### src/rtl/butterfly_pipe.sv
// Radix-2 DIT butterfly, 3-stage pipeline: C1 = A + B*W, C2 = A - B*W.
// Twiddle bypass, rounding halve, per-half saturation and sticky overflow.
module butterfly_pipe #(
  parameter int DW = 12,
  parameter int TW = 12
) (
  input  logic            clk,
  input  logic            rst,
  input  logic            in_valid,
  output logic            in_ready,
  input  logic [2*DW-1:0] A,
  input  logic [2*DW-1:0] B,
  input  logic [2*TW-1:0] Wt,
  input  logic            bypass,
  input  logic            scale,
  output logic            out_valid,
  input  logic            out_ready,
  output logic [2*DW-1:0] C1,
  output logic [2*DW-1:0] C2,
  output logic            ovf,
  input  logic            ovf_clr
);

  localparam int PW = DW + TW;
  localparam int SW = PW + 1;
  localparam int RW = DW + 2;
  localparam int XW = DW + 3;

  localparam logic signed [SW-1:0] RND  = SW'(2 ** (TW - 2));
  localparam logic signed [XW-1:0] MAXV = XW'(2 ** (DW - 1) - 1);
  localparam logic signed [XW-1:0] MINV = -XW'(2 ** (DW - 1));

  function automatic logic signed [XW-1:0] halve(
    input logic signed [XW-1:0] x,
    input logic                 s
  );
    return s ? ((x + XW'(1)) >>> 1) : x;
  endfunction

  // Returns {clipped, value}
  function automatic logic [DW:0] sat(input logic signed [XW-1:0] x);
    logic [DW:0] r;
    if (x > MAXV)
      r = {1'b1, 1'b0, {(DW-1){1'b1}}};
    else if (x < MINV)
      r = {1'b1, 1'b1, {(DW-1){1'b0}}};
    else
      r = {1'b0, x[DW-1:0]};
    return r;
  endfunction

  logic en;

  // Stage 1
  logic                   v1_q, byp1_q, scl1_q;
  logic [2*DW-1:0]        a1_q, b1_q;
  logic signed [PW-1:0]   br_x, bi_x, wr_x, wi_x;
  logic signed [PW-1:0]   rr_d, ii_d, ri_d, ir_d;
  logic signed [PW-1:0]   rr_q, ii_q, ri_q, ir_q;

  // Stage 2
  logic                   v2_q, scl2_q;
  logic [2*DW-1:0]        a2_q;
  logic signed [SW-1:0]   pr_w, pi_w;
  logic signed [RW-1:0]   pr_d, pi_d, pr_q, pi_q;

  // Stage 3
  logic                   v3_q, ovf_q, ovf_d, clip;
  logic [2*DW-1:0]        c1_d, c2_d, c1_q, c2_q;
  logic signed [XW-1:0]   ar_x, ai_x;
  logic [DW:0]            sr, si, dr, di;

  assign en       = ~v3_q | out_ready;
  assign in_ready = en;

  assign br_x = PW'($signed(B[2*DW-1:DW]));
  assign bi_x = PW'($signed(B[DW-1:0]));
  assign wr_x = PW'($signed(Wt[2*TW-1:TW]));
  assign wi_x = PW'($signed(Wt[TW-1:0]));

  assign rr_d = br_x * wr_x;
  assign ii_d = bi_x * wi_x;
  assign ri_d = br_x * wi_x;
  assign ir_d = bi_x * wr_x;

  always_ff @(posedge clk or posedge rst) begin
    if (rst) begin
      v1_q   <= 1'b0;
      byp1_q <= 1'b0;
      scl1_q <= 1'b0;
      a1_q   <= '0;
      b1_q   <= '0;
      rr_q   <= '0;
      ii_q   <= '0;
      ri_q   <= '0;
      ir_q   <= '0;
    end else if (en) begin
      v1_q   <= in_valid;
      byp1_q <= bypass;
      scl1_q <= scale;
      a1_q   <= A;
      b1_q   <= B;
      rr_q   <= rr_d;
      ii_q   <= ii_d;
      ri_q   <= ri_d;
      ir_q   <= ir_d;
    end
  end

  assign pr_w = SW'(rr_q) - SW'(ii_q);
  assign pi_w = SW'(ri_q) + SW'(ir_q);

  // Round-half-up back to Q0 before the add/sub stage
  always_comb begin
    if (byp1_q) begin
      pr_d = RW'($signed(b1_q[2*DW-1:DW]));
      pi_d = RW'($signed(b1_q[DW-1:0]));
    end else begin
      pr_d = RW'((pr_w + RND) >>> (TW - 1));
      pi_d = RW'((pi_w + RND) >>> (TW - 1));
    end
  end

  always_ff @(posedge clk or posedge rst) begin
    if (rst) begin
      v2_q   <= 1'b0;
      scl2_q <= 1'b0;
      a2_q   <= '0;
      pr_q   <= '0;
      pi_q   <= '0;
    end else if (en) begin
      v2_q   <= v1_q;
      scl2_q <= scl1_q;
      a2_q   <= a1_q;
      pr_q   <= pr_d;
      pi_q   <= pi_d;
    end
  end

  assign ar_x = XW'($signed(a2_q[2*DW-1:DW]));
  assign ai_x = XW'($signed(a2_q[DW-1:0]));

  always_comb begin
    sr    = sat(halve(ar_x + XW'(pr_q), scl2_q));
    si    = sat(halve(ai_x + XW'(pi_q), scl2_q));
    dr    = sat(halve(ar_x - XW'(pr_q), scl2_q));
    di    = sat(halve(ai_x - XW'(pi_q), scl2_q));
    clip  = sr[DW] | si[DW] | dr[DW] | di[DW];
    c1_d  = {sr[DW-1:0], si[DW-1:0]};
    c2_d  = {dr[DW-1:0], di[DW-1:0]};
    ovf_d = (en & v2_q & clip) | (ovf_q & ~ovf_clr);
  end

  always_ff @(posedge clk or posedge rst) begin
    if (rst) begin
      v3_q  <= 1'b0;
      c1_q  <= '0;
      c2_q  <= '0;
      ovf_q <= 1'b0;
    end else begin
      ovf_q <= ovf_d;
      if (en) begin
        v3_q <= v2_q;
        c1_q <= c1_d;
        c2_q <= c2_d;
      end
    end
  end

  assign out_valid = v3_q;
  assign C1        = c1_q;
  assign C2        = c2_q;
  assign ovf       = ovf_q;

endmodule
### config.mk
export PLATFORM = ihp-sg13g2
export DESIGN_NAME = butterfly_pipe
export DESIGN_NICKNAME = d
export VERILOG_FILES = /design/src/rtl/butterfly_pipe.sv
export SDC_FILE = /design/constraint.sdc
export NUM_CORES = 2
export LEC_CHECK = 0
export BUFFER_PORTS_ARGS = -buffer_cell sg13g2_buf_4
export CORE_MARGIN = 22
export CORE_UTILIZATION = 45
export CTS_BUF_LIST = sg13g2_buf_2
export CTS_CLUSTER_DIAMETER = 80
export DETAILED_ROUTE_END_ITERATION = 16
export PLACE_DENSITY = 0.61
export SYNTH_ARGS = -nofsm -noshare
export SYNTH_HDL_FRONTEND = slang
export SYNTH_SLANG_ARGS = --single-unit
### constraint.sdc
create_clock -name clk -period 5.8 [get_ports clk]
set_input_delay 0.58 -clock clk [delete_from_list [all_inputs] [get_ports clk]]
set_output_delay 0.58 -clock clk [all_outputs]
set_load 0.03 [all_outputs]
======== Word-level counts from Yosys, hierarchy flattened ========
Index checks and enable logic that the tools add are counted.
word-level totals
  word-level logic and storage cells ...... 66
  bits in latches ......................... 0
  memories kept ........................... 0
  RAM bits ................................ 0
  flip-flop bits (word level) ............. 251
  ROM bits ................................ 0
cells by class
  multiply operators ...................... 4
  $lt $le $gt $ge ......................... 8
  eq/ne operators ......................... 0
  divide/modulo/power cells ............... 0
  add/sub/neg operators ................... 12
  reduce and logical (&&, ||, !) cells .... 0
  muxes and demuxes ....................... 14
  bitwise logic cells ..................... 10
  shift-type cells ........................ 0
operators by type and width
  operator                                                          number
  2-to-1 mux 13 bit                                                 8
  multiplier 12 x 12 -> 24 bit                                      4
  adder 15 x 2 -> 15 bit (second input constant)                    4
  greater-than comparator 15 x 12 -> 1 bit (second input constant)  4
  < comparator 15 x 12 -> 1 bit (second input constant)             4
  2-to-1 mux 15 bit                                                 4
  adder 25 x 12 -> 25 bit (second input constant)                   2
  adder 12 x 14 -> 15 bit                                           2
  subtractor 12 x 14 -> 15 bit                                      2
  2-to-1 mux 14 bit                                                 2
  adder 24 x 24 -> 25 bit                                           1
  subtractor 24 x 24 -> 25 bit                                      1
  OR 1 bit                                                          5
  AND 1 bit                                                         3
  inverter 1 bit                                                    2

======== Logic depth before layout (Yosys ltp) ========
  word-level depth ........................ 11
  depth in mapped cells ................... 36
  mapped depth without buffers ............ 26

======== Worst setup path before layout ========
Ideal clock, no wire load.
  path type ............................... input to register
  start ................................... input port B[0]
  end ..................................... register ii_q[23]
  setup time .............................. 0.123 ns
  path slack .............................. 1.714 ns
  arrival time ............................ 3.963 ns
  stages on the path ...................... 33
  required time ........................... 5.677 ns
  cell sequence ........................... buf_8 > buf_16 > and2_1 > buf_8 > and3_2 > buf_2 > xor2_1 > xor2_1 > o21ai_1 > a21o_1 > buf_2 > and4_1 > nor4_2 > xor2_1 > o21ai_1 > a21oi_2 > a221oi_1 > a21oi_2 > o21ai_1 > buf_2 > o21ai_1 > a221oi_1 > nand3_1 > buf_4 > a21oi_2 > o21ai_1 > a22oi_1 > o21ai_1 > and2_1 > a221oi_1 > nor2_1 > xnor2_1 > a21oi_1
on the way
  word-level cells in the longest chain between the ends .. 1
ends and longest elaborated chain
  item                          line  RTL
  start: declaration            12    input logic [2*DW-1:0] B,
  multiplier 12 x 12 -> 24 bit  82    assign ii_d = bi_x * wi_x;
  end signal: assignment        104   ii_q <= ii_d;
  end: declaration              59    logic signed [PW-1:0] rr_q, ii_q, ri_q, ir_q;
Every way passes these cells.
A chain may end at the register's enable or synchronous reset.

======== Worst setup path in the final report ========
  start ................................... register a2_q[1]
  end ..................................... register c2_q[1], in the netlist C2[1]
on the way
  word-level cells in the longest chain between the ends .. 6
  elaborated cells between the ends (all ways) .. 7
ends and longest elaborated chain
  item                            line  RTL
  start: declaration              63    logic [2*DW-1:0] a2_q;
  start signal: assignment        134   a2_q <= a1_q;
  subtractor 12 x 14 -> 15 bit *  147   di = sat(halve(ai_x - XW'(pi_q), scl2_q));
  adder 15 x 2 -> 15 bit          37    return s ? ((x + XW'(1)) >>> 1) : x;
  2-to-1 mux 15 bit *             37
  < comparator 15 x 12 -> 1 bit   45    else if (x < MINV)
  2-to-1 mux 13 bit               45
  2-to-1 mux 13 bit *             43    if (x > MAXV)
  end signal: assignment          158   c2_q <= '0;
  end signal: assignment          165   c2_q <= c2_d;
  end: declaration                69    logic [2*DW-1:0] c1_d, c2_d, c1_q, c2_q;
Every way passes the cells marked *; elsewhere a longest branch is shown, timed or not.

==> metrics <==
largest fanout on the critical path 8; die outline width ~470 µm; Routed Antenna Nets 0; logic depth of the worst register-to-register path 30; CTS root buf sg13g2_buf_2; die footprint roughly 0.22 mm²; final critical path time including I/O delays and setup 4.81 ns; leakage component of the power 6.48 µW; buffer depth of the longest clock path 3; via density per instance roughly 6.4; unrepaired setup endpoints after global routing no; flop-to-flop setup slack 0.99 ns; endpoint of the most critical register-to-register path C2[1]; CP Data Arrival Time ~5.2 ns; total number of H-tree levels 3; post-synth top area cell sg13g2_xnor2_1; fraction of final layout cells with drive strength greater than 1 3.16%; Std-Cell Rows ~110; count of synthesis-stage warnings from yosys 1; critical setup path kind flip-flop to flip-flop; worst slew margin relative to its limit between 70% and 80%; setup violation total in the final timing report 0; Hold Buf Count CTS 0; Crit path required time 6.20 ns; termination of the worst setup path C2[1]; Global Route Usage Sum a little over a tenth; number of global-route vias before repair 42900; Initial Utilization 45.2%; largest net degree at the start of global routing 9; top cell types by occurrence after synthesis 1141 x sg13g2_nand2_1, 969 x sg13g2_xnor2_1, 859 x sg13g2_o21ai_1, 633 x sg13g2_nor2_1, 512 x sg13g2_a21oi_1; proportion of netlist area held by the largest area contributor 17.3%; DP Cell Count 7088; Core Footprint 0.180 mm²; clock insertion delay at the later pin of the skew report 0.58 ns; path category of the worst min-delay check input port to flip-flop; Post-layout nets 7213; pin slew with the least headroom to its limit about 0.59 ns; post-synth net total between 7000 and 8000; Total Neg Setup Slack 0 ns; area taken by multi-input logic gates 0.0604 mm²; initial antenna violation count 1; Fmax between 200 and 250 MHz; layout-stage area growth over the synthesis result -1.42%; die boundary height 469 µm; routed length on Metal3 ~84 mm; Distinct cells, synth 37; main area contributors after synthesis sg13g2_xnor2_1 17%, sg13g2_dfrbpq_1 15%, sg13g2_nand2_1 10%, sg13g2_o21ai_1 9.6%, sg13g2_a21oi_1 5.7%; Power per Cell Area approximately 220 mW/mm²; Max stage delay on crit path 0.40 ns; Syn Inst Count 7175; clock transition at the register clock pins on the worst setup and hold paths after CTS 0.09 ns; CTS tree done; Detailed Route WL 184 mm; average routed wire per standard cell 25.8 µm; total number of clock tree sinks around 250; wire length of the first global-routing pass about 280 mm; count of final hold-check violations 0; register bit total from synthesis 251; Worst Setup SP a2_q[1]; sequential-to-total area share from yosys stat approximately 15%; critical register-to-register path startpoint a2_q[1]; violation count after the first detailed-routing iteration 2713; routed wl Metal4 8.41 mm; maximum resistive drop on vdd about 10 mV; type of origin of the critical path flip-flop; number of clock buffers inserted by TritonCTS 44; result of the run complete, no violations; endpoint kind of the worst setup timing path flip-flop; cell with the most instances after synthesis sg13g2_nand2_1; Main synth FF type sg13g2_dfrbpq_1; Clock Skew between 0.06 and 0.07 ns; post-CTS sizing 0; most repeated library cell on the critical path sg13g2_a21oi_1; Remaining DRCs 0; length of the first detailed-routing pass in iterations 5; count of max-cap constraint violations 0; Final Wtd Congestion between 0.5 and 0.6; total global routing overflow 0; average size of a mapped cell between 10 and 15 µm²; boundary pin count 130; Layout Cells excl Fill approximately 7100; final core utilization 44.6%; Final period util 83.0%; Metal2 WL 92.1 mm; hpwl dp 155 mm; Via Count 45500; Antenna Diode Count 0; number of buffers added for setup after CTS 0; register area 0.0123 mm²; pins over their fanout limit 0; Worst path slowest cell sg13g2_a221oi_1; count of buffers from port buffering roughly 130; Final Slew Violations 0; Fillers 11600; cell area after synthesis 0.0812 mm²; top routing layer in use Metal5; tap cells 0
==> layout by cell type, fill, tap and decap left out, types with 9 or more instances in the layout <==
cell and count:
sg13g2_nor2b_1 130, sg13g2_nand2_2 14, sg13g2_a22oi_1 160, sg13g2_mux2_1 94, sg13g2_nor3_1 93, sg13g2_dfrbpq_1 251
sg13g2_nand2_1 1141, sg13g2_nor2_1 633, sg13g2_xnor2_1 969, sg13g2_buf_1 501, sg13g2_o21ai_1 859, sg13g2_a221oi_1 98
sg13g2_buf_2 53, sg13g2_nand3_1 109, sg13g2_nand4_1 83, sg13g2_buf_4 129, sg13g2_nand3b_1 25, sg13g2_or2_1 181
sg13g2_inv_1 232, sg13g2_a21oi_1 512, sg13g2_and3_1 32, sg13g2_nor4_1 24, sg13g2_nand2b_1 210, sg13g2_or3_1 23
sg13g2_a21oi_2 9, sg13g2_and2_1 190, sg13g2_a21o_1 102, sg13g2_xor2_1 259
==> cells by family (layout without fill, tap and decap cells) <==
logic type / Yosys count / in the layout / share of synthesized area [%]
multiplexers: 94 / 94 / 2.10
XOR/XNOR: 1228 / 1228 / 22.0
AND/OR/NAND/NOR: 2911 / 2911 / 29.4
buffers and inverters: 951 / 922 / 10.5
AO/OA/AOI/OAI: 1740 / 1740 / 21.0
flip-flops: 251 / 251 / 15.1
==> how the worst min path moves through the flow <==
| stage | start | to | cells after the start |
|---|---|---|---|
| final | B[0] | ir_q[0] | 3 |
| after global routing | A[21] | a1_q[21] | 2 |
| after CTS | A[20] | a1_q[20] | 2 |
| after detailed placement | ri_q[12] | ri_q[12] | 2 |
| after global placement | ri_q[12] | ri_q[12] | 2 |
| after floorplan | rr_q[0] | rr_q[0] | 2 |
==> critical path: cells and delay by family, from the launching register on <==
kind | cells | cell delay [ns]
buf+inv | 4 | 0.80
compound gates | 15 | 2.39
flops | 1 | 0.29
simple gates | 11 | 1.19
==> state kept, by name, summed over array words and instances, names as in the netlist, 14 cells and up <==
signal and count:
C1 24, C2 24, a1_q 24, a2_q 24, b1_q 24, ii_q 24
ir_q 24, pi_q 14, pr_q 14, ri_q 24, rr_q 24
==> final cells by class <==
type	instances	area share [%]
timing repair buffer	634	6.93
clock inverter	9	0.113
multi-input combinational	5973	75.5
sequential	251	15.4
clock buffer	49	0.555
inverter	230	1.56
==> per-stage QoR <==
| stage | total power [µW] | instance area [µm²] | hold slack [ns] | setup WS [ns] |
|---|---|---|---|---|
| 6_report | 17300 | 80000 | 0.198 | 0.987 |
| 5_1_grt | 19000 | 80000 | 0.0857 | 0.433 |
| 3_5_place_dp | 16800 | 79500 | 0.276 | 0.736 |
| 4_1_cts | 17400 | 80000 | 0.164 | 1.03 |
| 3_3_place_gp | 16600 | 79500 | 0.270 | 0.830 |
| 2_1_floorplan | 13900 | 81200 | 0.260 | 0.770 |
==> routing by layer <==
metal	GRT usage, %	vias to the layer above
Metal3	17.4	1183
Metal2	24.9	20700
Metal1	-	23600
Metal5	0.0367	-
Metal4	0.269	19
==> power by group <==
group	switching, µW	internal [µW]	total [µW]
combinational	7750	5030	12800
sequential	462	3420	3880
clock	440	181	627
total	8650	8630	17300
Note: power is estimated with default switching activity, not from simulation.
